[src/rtl/mux_n_1_pkg.sv]
// Shared types and helpers for the N:1 sequential multiplexer family.
package mux_n_1_pkg;

  // Largest channel count the multiplexer is meant to be built with.
  localparam int MAX_N = 64;

  // Selection mode, sampled per accepted transaction.
  typedef enum logic {
    MODE_MANUAL = 1'b0,
    MODE_SCAN   = 1'b1
  } mode_e;

  // Width of a channel index; never narrower than one bit.
  function automatic int sel_w(input int n);
    return (n <= 2) ? 1 : $clog2(n);
  endfunction

endpackage

[src/rtl/mux_n_1_comb.sv]
// Purely combinational N:1, W-bit selector. Indices at or above N select zero.
module mux_n_1_comb #(
  parameter int N    = 7,
  parameter int W    = 1,
  parameter int SELW = 3
) (
  input  logic [N*W-1:0] data,
  input  logic [SELW-1:0] idx,
  output logic [W-1:0]   y
);

  // Each channel contributes its sample only when its index matches.
  logic [W-1:0] masked [N];

  genvar gi;
  generate
    for (gi = 0; gi < N; gi++) begin : g_ch
      assign masked[gi] = (idx == SELW'(gi)) ? data[gi*W +: W] : '0;
    end
  endgenerate

  // OR-reduce the one-hot-masked channels; no match leaves the result zero.
  always_comb begin
    y = '0;
    for (int i = 0; i < N; i++) begin
      y = y | masked[i];
    end
  end

endmodule

[src/rtl/mux_n_1_seq.sv]
// Registered N:1, W-bit multiplexer with valid/ready handshake and
// manual / round-robin scan selection.
// Optional build macro MUX_N_1_SEQ_OOR_FLAG_EN adds a sticky err_oor output
// for out-of-range manual selects and reports index N-1 for such samples.
module mux_n_1_seq
  import mux_n_1_pkg::*;
#(
  parameter  int N    = 7,
  parameter  int W    = 1,
  localparam int SELW = sel_w(N)
) (
  input  logic            clk,
  input  logic            rst,
  input  logic [N*W-1:0]  data,
  input  logic [SELW-1:0] sel,
  input  logic            mode,
  input  logic            scan_restart,
  input  logic            in_valid,
  output logic            in_ready,
  output logic [W-1:0]    y,
  output logic [SELW-1:0] y_idx,
  output logic            out_valid,
  input  logic            out_ready
`ifdef MUX_N_1_SEQ_OOR_FLAG_EN
  ,
  output logic            err_oor
`endif
);

  logic [SELW-1:0] ptr_reg, ptr_next;
  logic [W-1:0]    y_reg, y_next;
  logic [SELW-1:0] y_idx_reg, y_idx_next;
  logic            out_valid_reg, out_valid_next;

  logic            accept;
  logic            is_scan;
  logic [SELW-1:0] eff;
  logic [W-1:0]    sel_data;

  assign is_scan  = (mode_e'(mode) == MODE_SCAN);
  assign eff      = is_scan ? ptr_reg : sel;
  // Ready whenever the output slot is empty or being drained this cycle.
  assign in_ready = !out_valid_reg || out_ready;
  assign accept   = in_valid && in_ready;

  mux_n_1_comb #(
    .N    (N),
    .W    (W),
    .SELW (SELW)
  ) u_comb (
    .data (data),
    .idx  (eff),
    .y    (sel_data)
  );

`ifdef MUX_N_1_SEQ_OOR_FLAG_EN
  logic err_reg, err_next;
  logic sel_oor;

  assign sel_oor = !is_scan && (32'(sel) >= 32'(N));
  assign err_oor = err_reg;
`endif

  // Scan pointer: restart wins over the wrap-at-N-1 increment.
  always_comb begin
    ptr_next = ptr_reg;
    if (scan_restart) begin
      ptr_next = '0;
    end else if (accept && is_scan) begin
      ptr_next = (ptr_reg == SELW'(N - 1)) ? '0 : ptr_reg + 1'b1;
    end
  end

  // Output stage: load on accept, clear valid on a drain, otherwise hold.
  always_comb begin
    y_next         = y_reg;
    y_idx_next     = y_idx_reg;
    out_valid_next = out_valid_reg;
`ifdef MUX_N_1_SEQ_OOR_FLAG_EN
    err_next       = err_reg;
`endif
    if (accept) begin
      y_next         = sel_data;
      y_idx_next     = eff;
      out_valid_next = 1'b1;
`ifdef MUX_N_1_SEQ_OOR_FLAG_EN
      if (sel_oor) begin
        y_idx_next = SELW'(N - 1);
        err_next   = 1'b1;
      end
`endif
    end else if (out_valid_reg && out_ready) begin
      out_valid_next = 1'b0;
    end
  end

  // State registers with synchronous reset that discards any held sample.
  always_ff @(posedge clk) begin
    if (rst) begin
      ptr_reg       <= '0;
      y_reg         <= '0;
      y_idx_reg     <= '0;
      out_valid_reg <= 1'b0;
`ifdef MUX_N_1_SEQ_OOR_FLAG_EN
      err_reg       <= 1'b0;
`endif
    end else begin
      ptr_reg       <= ptr_next;
      y_reg         <= y_next;
      y_idx_reg     <= y_idx_next;
      out_valid_reg <= out_valid_next;
`ifdef MUX_N_1_SEQ_OOR_FLAG_EN
      err_reg       <= err_next;
`endif
    end
  end

  assign y         = y_reg;
  assign y_idx     = y_idx_reg;
  assign out_valid = out_valid_reg;

endmodule

[config.mk]
export PLATFORM = ihp-sg13g2
export DESIGN_NAME = mux_n_1_seq
export DESIGN_NICKNAME = d
export VERILOG_FILES = /design/src/rtl/mux_n_1_pkg.sv /design/src/rtl/mux_n_1_comb.sv /design/src/rtl/mux_n_1_seq.sv
export SDC_FILE = /design/constraint.sdc
export NUM_CORES = 1
export LEC_CHECK = 0
export BUFFER_PORTS_ARGS = -buffer_cell sg13g2_buf_1
export CORE_AREA = 18 18 81 84
export CTS_BUF_LIST = sg13g2_buf_8
export DETAILED_ROUTE_END_ITERATION = 8
export DIE_AREA = 0 0 99 102
export PLACE_DENSITY_LB_ADDON = 0.08
export RECOVER_POWER = 50
export SLEW_MARGIN = 20
export SYNTH_ARGS = -nofsm -noshare
export SYNTH_HDL_FRONTEND = slang
export SYNTH_SLANG_ARGS = --single-unit
[constraint.sdc]
create_clock -name clk -period 1.35 [get_ports clk]
set_input_delay 0.405 -clock clk [delete_from_list [all_inputs] [get_ports clk]]
set_output_delay 0.405 -clock clk [all_outputs]
set_load 0.05 [all_outputs]
After elaboration in Yosys (flattened, before gate mapping)
Index checks and enable logic that the tools add are counted.
- input port bits: 16
- bits in registers: 8
- word-level logic and storage cells: 37
- output and inout bits: 6
- reductions and logical operators: 8
- equal/unequal tests: 7
- add/subtract/negate cells: 1
- bitwise gates (word level): 6
- mux-type cells: 11
- operators by type and width (operator ; number):
    3-bit == test (second input constant) ; 4
    1-bit two-way mux ; 9
    3-bit by 2-bit == test with 1-bit output (second input constant) ; 2
    3-bit two-way mux ; 2
    1-bit OR ; 6
    3-bit by 1-bit adder with 3-bit output (second input constant) ; 1
    3-bit by 1-bit == test with 1-bit output (second input constant) ; 1
    1-bit logical AND ; 3
    3-bit zero test ; 1
    2-bit nonzero test ; 1
    2-bit OR reduction ; 1
    1-bit zero test ; 1
    1-bit logical OR ; 1

Logic depth before layout (Yosys ltp)
Gate-level depths: netlist of run 1.
- word-level depth: 9
- gate-level depth with buffers: 5
- depth with buffers taken out: 5

By module
From an unflattened synthesis of run 1, not the netlist that was laid out.
- cell total of the unflattened synthesis: 55
- area, all modules: 881.8 sq um
- by module, submodules not included (module ; cells an instance ; area an instance (sq um) ; instances ; sequential area each (sq um)):
    mux_n_1_seq ; 47 ; 778.4 ; 1 ; 391.9
    mux_n_1_comb ; 8 ; 103.4 ; 1 ; 0.0

Worst setup path after synthesis of run 1
OpenSTA, ideal clock, no wires.
- kind: input to register
- start: in out_ready
- end: reg ptr_reg[2]
- buffers on the path: 0
- library setup time: 0.138 ns
- data required time: 1.212 ns
- path slack: 0.182 ns
- stages on the path: 5
- arrival time: 1.030 ns
- cells stage by stage: nand2b_2 and2_2 and2_2 nand3_1 a221oi_1
- longest elaborated chain between the ends: 3
- ends and longest elaborated chain (item ; RTL line ; RTL):
    start: declaration ; mux_n_1_seq.sv:23 ; input logic out_ready
    1-bit logical OR ; mux_n_1_seq.sv:43 ; assign in_ready = !out_valid_reg || out_ready;
    1-bit logical AND ; mux_n_1_seq.sv:44 ; assign accept = in_valid && in_ready;
    1-bit logical AND ; mux_n_1_seq.sv:69 ; end else if (accept && is_scan) begin
    end signal: assignment ; mux_n_1_seq.sv:108 ; ptr_reg <= ptr_next;
    end: declaration ; mux_n_1_seq.sv:30 ; logic [SELW-1:0] ptr_reg, ptr_next;
No other way between the ends.
A chain may end at the register's enable or synchronous reset.

Worst setup path after layout of run 1
- start: in out_ready
- end: out in_ready
- longest elaborated chain between the ends: 1
- ends and longest elaborated chain (item ; RTL line ; RTL):
    1-bit logical OR ; mux_n_1_seq.sv:43 ;
    end: declaration ; mux_n_1_seq.sv:19 ; output logic in_ready,
No other way between the ends.

==> impl_results.md, run 1 <==
* Outcome: finished clean
* Die outline area at 10,100 um2
* Total iterations of the first detailed-routing run at 2
* Antenna diode count at 0
* Post-Place Setup Slack at 0.1273 ns
* # setup viols final at 0
* Worst-path clk slew at 0.02 ns
* Die outline width at 99 um
* Via count at 457
* Max FO, Critical Path at 4
* Area Overhead vs Synth at 31.46%
* Num CTS Buffers at 3
* Max-slew violation total from the final report at 0
* Slew of the pin with the lowest slew margin at 0.2227 ns
* RSZ-0062 raised after global routing: no
* Initial Utilization at 0.2172
* Critical path type: in2out
* Total power at 0.0006458 W
* Max-capacitance violation count at 0
* Worst Hold Margin at 0.3063 ns
* # IOs at 22
* IR Drop Worst-Case VDD at 3.338 mV
* Site Rows at 17
* Final cycle utilization of the critical path at 0.8805
* Std-Cell Core Area at 4010 um2
* Flop and latch count out of synthesis at 8
* Count of cells resized by post-cts repair at 0
* Post-route clock skew at 0.001026 ns
* Final critical path time including I/O delays and setup at 1.189 ns
* Avg WL per Cell at 23.57 um
* Required arrival time at the worst endpoint at 0.95 ns
* Antenna violations before repair at 0
* Register area share after synthesis at 0.4500
* Element type at the critical path start: primary input
* Total global routing track utilization at 0.03160
* Clock latency at the later pin of the worst-skew pair at 0.12 ns
* Number of hold violations in the final report at 0
* Proportion of netlist area held by the largest area contributor at 0.4500
* Max Clk Rate at 841.2 MHz
* Most common cell after layout, fill and taps aside: sg13g2_buf_1
* Largest net degree at the start of global routing at 9
* Synthesized area divided by synthesized cell count at 15.55 um2
* Kind of end point of the critical path: primary output
* Max-fanout violation count at 0
* Post-synthesis cell count at 56
* CTS tree: done
* Vias in the first global route at 496
* Number of fill cells at 296
* Library cell with the largest summed area after synthesis: sg13g2_dfrbpq_1
* Hold/Removal Path Class: reg2reg
* Number of design rule violations left after detail routing at 0
* Proportion of layout cells with a drive suffix above 1 at 0.05682
* Ratio of total power to cell area at 564.0 nW/um2
* Final wirelength at 2074 um
* Number of buffer cells added on primary ports at 21
* Well tap count at 0
* Standby leakage power at 178.7 nW
* Count of hold-fix buffers inserted at cts at 0
* Final layout net count at 106
* Count of distinct cell types in the synthesized netlist at 22
* Total congestion overflow at 0
* H-Tree Level Count at 1
* Area of the mapped netlist at 870.9 um2
* Number of clock sinks seen by CTS at 8
* Final Non-Filler Cells at 88
* Count of antenna-violating nets left after detailed routing at 0
* Y dimension of the die at 102 um
* Clock tree root driver cell: sg13g2_buf_8
* Starting DRT DRC Count at 16
* TNS Setup at 0 ns
* Gp weighted congestion at 0.4501
* Top post-synthesis cells by area: sg13g2_dfrbpq_1, sg13g2_nor2_1, sg13g2_nor3_1
* Post-CTS Setup Inserts at 0
* Number of warnings issued by yosys at 1
* Post-DP HPWL at 1789 um
* Wire length of the first global-routing pass at 3232 um
* Routed via count divided by cell count at 5.193
* Commonest non-fill, non-tap cells in the layout: sg13g2_buf_1, sg13g2_nor2_1, sg13g2_dfrbpq_1, sg13g2_tiehi, sg13g2_nor3_1
* Worst max-slew margin expressed relative to the limit at 0.9112
* Worst path setup slack after routing at 0.1613 ns
* Total placed cells including tap cells at 85
* Largest buffer count on any clock path at 2
* Arrival @ worst endpoint at 0.78 ns
[synth_stat cells, drive strengths merged]
master and instances:
dfrbpq 8, nor2 8, nor3 6, a21oi 5, and2 5, inv 3
nand2b 3, o21ai 3, mux2 2, nand2 2, nand3 2, or2 2
a221oi 1, a22oi 1, and3 1, mux4 1, nor2b 1, or4 1
tiehi 1
[stage by stage]
stage          cell area (um2)  utilization
2_1_floorplan            921.7            -
3_3_place_gp              1081       0.2697
3_5_place_dp              1081       0.2697
4_1_cts                   1152       0.2873
5_1_grt                   1145       0.2855
6_report                  1145       0.2855
[cells by family after synthesis]
logic type             Yosys count  synth area share
buffers and inverters            3           0.01875
muxes                            3           0.08750
and+or+nand+nor                 31            0.3229
DFF                              8            0.4500
AOI/OAI and AO/OA               10            0.1125
other                            1          0.008334
[metal layers]
layer   track usage  wire length [um]  part of all wire  vias up
Metal5            0                 0                 0        -
Metal4            0                 0                 0        0
Metal1            -                 -                 -      261
Metal3      0.05314               974              0.47        0
Metal2      0.07522              1100              0.53      196
[power by group]
part	switching, W	internal, W	total, W
registers	0.00000418	0.000335	0.000339
clock network	0.0000649	0.000163	0.000228
logic	0.0000495	0.0000291	0.0000786
total	0.000119	0.000527	0.000646
[layout make-up]
class / instances / area (um2) / share of cell area
flip-flops and latches: 8 / 391.9 / 0.3423
repair buffers: 22 / 159.7 / 0.1395
inverters: 3 / 16.33 / 0.01426
tie cells: 8 / 58.06 / 0.05071
multi-input cells: 44 / 448.2 / 0.3914
clock buffers: 3 / 70.76 / 0.06181
[worst paths after layout]
check	startpoint	end	slack, ns	depth (start not counted)
hold reg to reg	y_idx[2]$_SDFFE_PP0P_	y_idx[2]$_SDFFE_PP0P_	0.31	2
setup / recovery	out_ready	in_ready	0.16	3
setup reg to reg	out_valid$_SDFFE_PP0P_	ptr_reg[2]$_SDFFE_PP0P_	0.40	5
hold / removal	y_idx[2]$_SDFFE_PP0P_	y_idx[2]$_SDFFE_PP0P_	0.31	2
[worst max-delay path, cell delays in order]
cell and delay, ns:
sg13g2_buf_1 0.05, sg13g2_nand2b_1 0.12, sg13g2_buf_1 0.21
Power figures use the tool's default switching activity.
==> run 2, diff against run 1 <==
--- a/config.mk
+++ b/config.mk
@@ -6,10 +6,10 @@
 export NUM_CORES = 1
 export LEC_CHECK = 0
 export BUFFER_PORTS_ARGS = -buffer_cell sg13g2_buf_1
-export CORE_AREA = 18 18 81 84
+export CORE_AREA = 22 22 85 88
 export CTS_BUF_LIST = sg13g2_buf_8
 export DETAILED_ROUTE_END_ITERATION = 8
-export DIE_AREA = 0 0 99 102
+export DIE_AREA = 0 0 107 110
 export PLACE_DENSITY_LB_ADDON = 0.08
 export RECOVER_POWER = 50
 export SLEW_MARGIN = 20
==> constraint.sdc (replaced) <==
create_clock -name clk -period 1.35 [get_ports clk]
set_input_delay 0.27 -clock clk [delete_from_list [all_inputs] [get_ports clk]]
set_output_delay 0.27 -clock clk [all_outputs]
set_load 0.05 [all_outputs]
==> impl_results.md, run 2 (synthesized netlist as in run 1, its figures left out) <==
* Outcome: finished clean (unchanged)
* Number of hold violations in the final report at 0 (unchanged)
* Sequential share of power at 0.527 (was 0.525)
* Largest net degree at the start of global routing at 9 (unchanged)
* # IOs at 22 (unchanged)
* Count of cells resized by post-cts repair at 0 (unchanged)
* Routed via count divided by cell count at 5.138 (was 5.193)
* Commonest non-fill, non-tap cells in the layout: sg13g2_buf_1, sg13g2_nor2_1, sg13g2_dfrbpq_1, sg13g2_tiehi, sg13g2_nor3_1 (unchanged)
* Vias in the first global route at 484 (was 496)
* Sequential cell area at 391.9 um2 (unchanged)
* Max-capacitance violation count at 0 (unchanged)
* IR Drop Worst-Case VDD at 3.185 mV (was 3.338 mV)
* Starting DRT DRC Count at 29 (was 16)
* Total global routing track utilization at 0.02507 (was 0.03160)
* Slew of the pin with the lowest slew margin at 0.2207 ns (was 0.2227 ns)
* Y dimension of the die at 110 um (was 102 um)
* Num CTS Buffers at 3 (unchanged)
* Kind of end point of the critical path: flip-flop (was primary output)
* Total iterations of the first detailed-routing run at 2 (unchanged)
* Gp weighted congestion at 0.4886 (was 0.4501)
* Most common cell after layout, fill and taps aside: sg13g2_buf_1 (unchanged)
* Std-Cell Core Area at 4041 um2 (was 4010 um2)
* Post-DP HPWL at 1694 um (was 1789 um)
* Final wirelength at 1996 um (was 2074 um)
* Max-slew violation total from the final report at 0 (unchanged)
* Max Clk Rate at 997.2 MHz (was 841.2 MHz)
* Ratio of total power to cell area at 564.8 nW/um2 (was 564.0 nW/um2)
* Post-route clock skew at 0.0004757 ns (was 0.001026 ns)
* Site Rows at 17 (unchanged)
* Initial Utilization at 0.2155 (was 0.2172)
* Final Non-Filler Cells at 87 (was 88)
* Count of hold-fix buffers inserted at cts at 0 (unchanged)
* Area of combinational cells with multiple inputs at 450.0 um2 (was 448.2 um2)
* Well tap count at 0 (unchanged)
* H-Tree Level Count at 1 (unchanged)
* Final layout net count at 105 (was 106)
* Critical path type: in2reg (was in2out)
* TNS Setup at 0 ns (unchanged)
* Total placed cells including tap cells at 84 (was 85)
* Largest buffer count on any clock path at 2 (unchanged)
* Number of fill cells at 295 (was 296)
* Post-Place Setup Slack at 0.2236 ns (was 0.1273 ns)
* Area Overhead vs Synth at 30.83% (was 31.46%)
* Proportion of power drawn by the clock network at 0.353 (about the same)
* Avg WL per Cell at 22.94 um (was 23.57 um)
* Worst Hold Margin at 0.3078 ns (was 0.3063 ns)
* Worst max-slew margin expressed relative to the limit at 0.9120 (was 0.9112)
* Die outline width at 107 um (was 99 um)
* Die outline area at 11,770 um2 (was 10,100 um2)
* Post-Layout Inst Area at 1139 um2 (was 1145 um2)
* Number of clock sinks seen by CTS at 8 (unchanged)
* Standby leakage power at 181.0 nW (was 178.7 nW)
* Total congestion overflow at 0 (unchanged)
* Final cycle utilization of the critical path at 0.7428 (was 0.8805)
* RSZ-0062 raised after global routing: no (unchanged)
* Required arrival time at the worst endpoint at 1.34 ns (was 0.95 ns)
* Count of antenna-violating nets left after detailed routing at 0 (unchanged)
* Proportion of layout cells with a drive suffix above 1 at 0.06897 (was 0.05682)
* # setup viols final at 0 (unchanged)
* Element type at the critical path start: primary input (unchanged)
* Arrival @ worst endpoint at 1.00 ns (was 0.78 ns)
* Worst path setup slack after routing at 0.3472 ns (was 0.1613 ns)
* Post-CTS Setup Inserts at 0 (unchanged)
* Net switching fraction of the power at 0.1809 (was 0.1836)
* Antenna diode count at 0 (unchanged)
* Clock tree root driver cell: sg13g2_buf_8 (unchanged)
* Clock latency at the later pin of the worst-skew pair at 0.12 ns (about the same)
* Via count at 447 (was 457)
* Net load switching power at 0.0001164 W (was 0.0001186 W)
* Hold/Removal Path Class: reg2reg (unchanged)
* Number of buffer cells added on primary ports at 21 (unchanged)
* Cell area after placement at 1074 um2 (was 1081 um2)
* Number of design rule violations left after detail routing at 0 (unchanged)
* CTS tree: done (unchanged)
* Max FO, Critical Path at 8 (was 4)
* Worst-path clk slew at 0.02 ns (about the same)
* Final critical path time including I/O delays and setup at 1.003 ns (was 1.189 ns)
* Max-fanout violation count at 0 (unchanged)
* Wire length of the first global-routing pass at 3038 um (was 3232 um)
* Combinational group share of total power at 0.121 (was 0.122)
* Antenna violations before repair at 0 (unchanged)
* Cell internal power dissipation at 0.0005270 W (about the same)
[run 2: cell types whose count changed in the layout (fill, tap and decap cells not counted), sizes merged]
cell / previous run / this run
buf: 25 / 24
[run 2: metal layers]
| layer | share of wire | vias up | global-route usage | routed length (um) |
|---|---|---|---|---|
| Metal1 | - | 259 | - | - |
| Metal3 | 0.43 | 2 | 0.03917 | 852 |
| Metal4 | 0.0060 | 0 | 0 | 12 |
| Metal2 | 0.57 | 186 | 0.06373 | 1131 |
| Metal5 | 0 | - | 0 | 0 |
[run 2: final timing paths]
kind                           startpoint               endpoint  slack [ns]  depth (start not counted)
setup reg to reg  ptr_reg[0]$_SDFFE_PP0P_         y$_SDFFE_PP0P_        0.43                          4
setup / recovery                     mode         y$_SDFFE_PP0P_        0.35                          5
hold / removal      y_idx[2]$_SDFFE_PP0P_  y_idx[2]$_SDFFE_PP0P_        0.31                          2
hold reg to reg     y_idx[2]$_SDFFE_PP0P_  y_idx[2]$_SDFFE_PP0P_        0.31                          2
[run 2: power by group through the flow]
stage | Clock, W | Combinational (W) | Sequential (W)
2_1_floorplan | 0 | 0.0000355 | 0.000358
3_3_place_gp | 0 | 0.0000798 | 0.000342
3_5_place_dp | 0 | 0.0000790 | 0.000342
4_1_cts | 0.000234 | 0.0000797 | 0.000339
5_1_grt | 0.000241 | 0.0000853 | 0.000340
6_report | 0.000227 | 0.0000776 | 0.000339
[run 2: cell type report]
type                       count  area share
timing repair buffer          21      0.1338
clock buffer                   3     0.06210
sequential                     8      0.3439
inverter                       3     0.01433
tie                            8     0.05096
multi-input combinational     44      0.3949
[run 2: through the flow]
step	power, W	util
finish	0.0006436	0.2820
global route	0.0006662	0.2820
CTS	0.0006533	0.2833
detailed placement	0.0004209	0.2658
global placement	0.0004214	0.2658
floorplan	0.0003935	-
[run 2: worst max-delay path, stage by stage]
cell	delay (ns)
sg13g2_buf_1	0.14
sg13g2_mux2_2	0.23
sg13g2_mux4_1	0.21
sg13g2_a22oi_1	0.06
sg13g2_o21ai_1	0.09
==> run 3, diff against run 2 <==
==> constraint.sdc (replaced) <==
create_clock -name clk -period 0.9 [get_ports clk]
set_input_delay 0.18 -clock clk [delete_from_list [all_inputs] [get_ports clk]]
set_output_delay 0.18 -clock clk [all_outputs]
set_load 0.05 [all_outputs]
==> impl_results.md, run 3 (synthesized netlist as in run 1, its figures left out) <==
* Outcome: finished clean (unchanged)
* Required arrival time at the worst endpoint at 0.90 ns (was 1.34 ns)
* Final wirelength at 2118 um (was 1996 um)
* Number of buffer cells added on primary ports at 21 (unchanged)
* Cell area after placement at 1172 um2 (was 1074 um2)
* CTS tree: done (unchanged)
* Area Overhead vs Synth at 43.33% (was 30.83%)
* Initial Utilization at 0.2155 (unchanged)
* Ratio of total power to cell area at 792.1 nW/um2 (was 564.8 nW/um2)
* Proportion of layout cells with a drive suffix above 1 at 0.08911 (was 0.06897)
* IR Drop Worst-Case VDD at 3.535 mV (was 3.185 mV)
* Final critical path time including I/O delays and setup at 0.8197 ns
* Max Clk Rate at 1220 MHz
* Final cycle utilization of the critical path at 0.9107
* Kind of end point of the critical path: flip-flop (unchanged)
* Number of fill cells at 295 (unchanged)
* Max-capacitance violation count at 0 (unchanged)
* Element type at the critical path start: flip-flop (was primary input)
* Antenna diode count at 0 (unchanged)
* Largest buffer count on any clock path at 2 (unchanged)
* Area of combinational cells with multiple inputs at 453.6 um2 (was 450.0 um2)
* Largest net degree at the start of global routing at 8 (was 9)
* Y dimension of the die at 110 um (unchanged)
* Num CTS Buffers at 3 (unchanged)
* Number of design rule violations left after detail routing at 0 (unchanged)
* Site Rows at 17 (unchanged)
* Die outline area at 11,770 um2 (unchanged)
* Post-Place Setup Slack at -0.03889 ns (was 0.2236 ns)
* Most common cell after layout, fill and taps aside: sg13g2_buf_1 (unchanged)
* Standby leakage power at 175.2 nW (was 181.0 nW)
* Vias in the first global route at 553 (was 484)
* Via count at 501 (was 447)
* # IOs at 22 (unchanged)
* Critical path type: reg2reg (was in2reg)
* Fraction of the core area covered by cells at the end of the flow at 0.3089 (was 0.2820)
* Wire length of the first global-routing pass at 3412 um (was 3038 um)
* Total global routing track utilization at 0.02803 (was 0.02507)
* Hold/Removal Path Class: in2reg (was reg2reg)
* Slew of the pin with the lowest slew margin at 0.2229 ns (was 0.2207 ns)
* Max-fanout violation count at 0 (unchanged)
* Starting DRT DRC Count at 7 (was 29)
* Worst max-slew margin expressed relative to the limit at 0.9111 (was 0.9120)
* Clock tree root driver cell: sg13g2_buf_8 (unchanged)
* Metal4 WL at 0 um (was 12 um)
* Sequential cell area at 395.5 um2 (was 391.9 um2)
* # setup viols final at 0 (unchanged)
* Post-route clock skew at 0.0005365 ns (was 0.0004757 ns)
* Worst path setup slack after routing at 0.08033 ns (was 0.3472 ns)
* Post-DP HPWL at 1881 um (was 1694 um)
* Gp weighted congestion at 0.4842 (was 0.4886)
* Die outline width at 107 um (unchanged)
* TNS Setup at 0 ns (unchanged)
* Commonest non-fill, non-tap cells in the layout: sg13g2_buf_1, sg13g2_nor2_1, sg13g2_tiehi (was sg13g2_buf_1, sg13g2_nor2_1, sg13g2_dfrbpq_1, sg13g2_tiehi, sg13g2_nor3_1)
* Well tap count at 0 (unchanged)
* Post-Layout Inst Area at 1248 um2 (was 1139 um2)
* Std-Cell Core Area at 4041 um2 (unchanged)
* Worst-path clk slew at 0.02 ns (about the same)
* H-Tree Level Count at 1 (unchanged)
* Number of clock sinks seen by CTS at 8 (unchanged)
* Routed wl Metal3 at 1082 um (was 852 um)
* Post-CTS Setup Inserts at 0 (unchanged)
* Number of hold violations in the final report at 0 (unchanged)
* Total congestion overflow at 0 (unchanged)
* DRT Metal2 WL at 1035 um (was 1131 um)
* RSZ-0062 raised after global routing: no (unchanged)
* Final layout net count at 118 (was 105)
* Arrival @ worst endpoint at 0.82 ns (was 1.00 ns)
* Max FO, Critical Path at 4 (was 8)
* Max-slew violation total from the final report at 0 (unchanged)
* Avg WL per Cell at 20.97 um (was 22.94 um)
* Count of hold-fix buffers inserted at cts at 0 (unchanged)
* Count of antenna-violating nets left after detailed routing at 0 (unchanged)
* Antenna violations before repair at 0 (unchanged)
* Clock latency at the later pin of the worst-skew pair at 0.12 ns (about the same)
* Routed via count divided by cell count at 4.960 (was 5.138)
* Total iterations of the first detailed-routing run at 3 (was 2)
## run 3: changes by cell type in the layout (fill, tap and decap cells not counted)
| cell | previous run | this run |
|---|---|---|
| sg13g2_and2_2 | 2 | 1 |
| sg13g2_buf_2 | 0 | 1 |
| sg13g2_buf_1 | 21 | 33 |
| sg13g2_and2_1 | 3 | 4 |
| sg13g2_nand2b_1 | 3 | 2 |
| sg13g2_nand2b_2 | 0 | 1 |
| sg13g2_dfrbpq_2 | 0 | 2 |
| sg13g2_dfrbpq_1 | 8 | 6 |
| sg13g2_inv_1 | 3 | 4 |
## run 3: path summary, 6_finish.rpt
check	cells past startpoint	end	start	slack, ns
max	4	y$_SDFFE_PP0P_	ptr_reg[0]$_SDFFE_PP0P_	0.08
min	3	out_valid$_SDFFE_PP0P_	in_valid	0.25
max reg2reg	4	y$_SDFFE_PP0P_	ptr_reg[0]$_SDFFE_PP0P_	0.08
min reg2reg	2	y_idx[2]$_SDFFE_PP0P_	y_idx[2]$_SDFFE_PP0P_	0.30
## run 3: where the power goes
part           total [W]  internal, W  switching, W
combinational   0.000130    0.0000532     0.0000771
sequential      0.000508     0.000503    0.00000540
clock           0.000350     0.000248      0.000102
total           0.000989     0.000804      0.000184
## run 3: routing by layer
metal	up-vias	track usage	part of all wire
Metal2	215	0.05923	0.49
Metal1	286	-	-
Metal3	0	0.05318	0.51
Metal4	0	0	0
Metal5	-	0	0
## run 3: through the flow
step,std cells,hold slack (ns),total power [W]
2_1_floorplan,63,0.2327,0.0005914
3_5_place_dp,97,0.2967,0.0006463
5_1_grt,101,0.2581,0.001031
6_report,101,0.2473,0.0009888
4_1_cts,101,0.2459,0.001005
3_3_place_gp,97,0.3012,0.0006464
## run 3: repair_timing
item	in CTS	in global routing
resized for setup	0	2
hold endpoints to repair	0	0
endpoints found under the setup margin	0	1
## run 3: critical path, cell delays in order, from the launching register on
cell             delay (ns)
sg13g2_dfrbpq_2        0.19
sg13g2_mux2_2          0.13
sg13g2_mux4_1          0.23
sg13g2_a22oi_1         0.09
sg13g2_o21ai_1         0.06
## run 3: area by class of cell
cell class,instances,area share
Multi-Input combinational cell,44,0.3634
Sequential cell,8,0.3169
Timing Repair Buffer,34,0.1991
Clock buffer,3,0.05669
Tie cell,8,0.04651
Inverter,3,0.01308
Clock inverter,1,0.004360
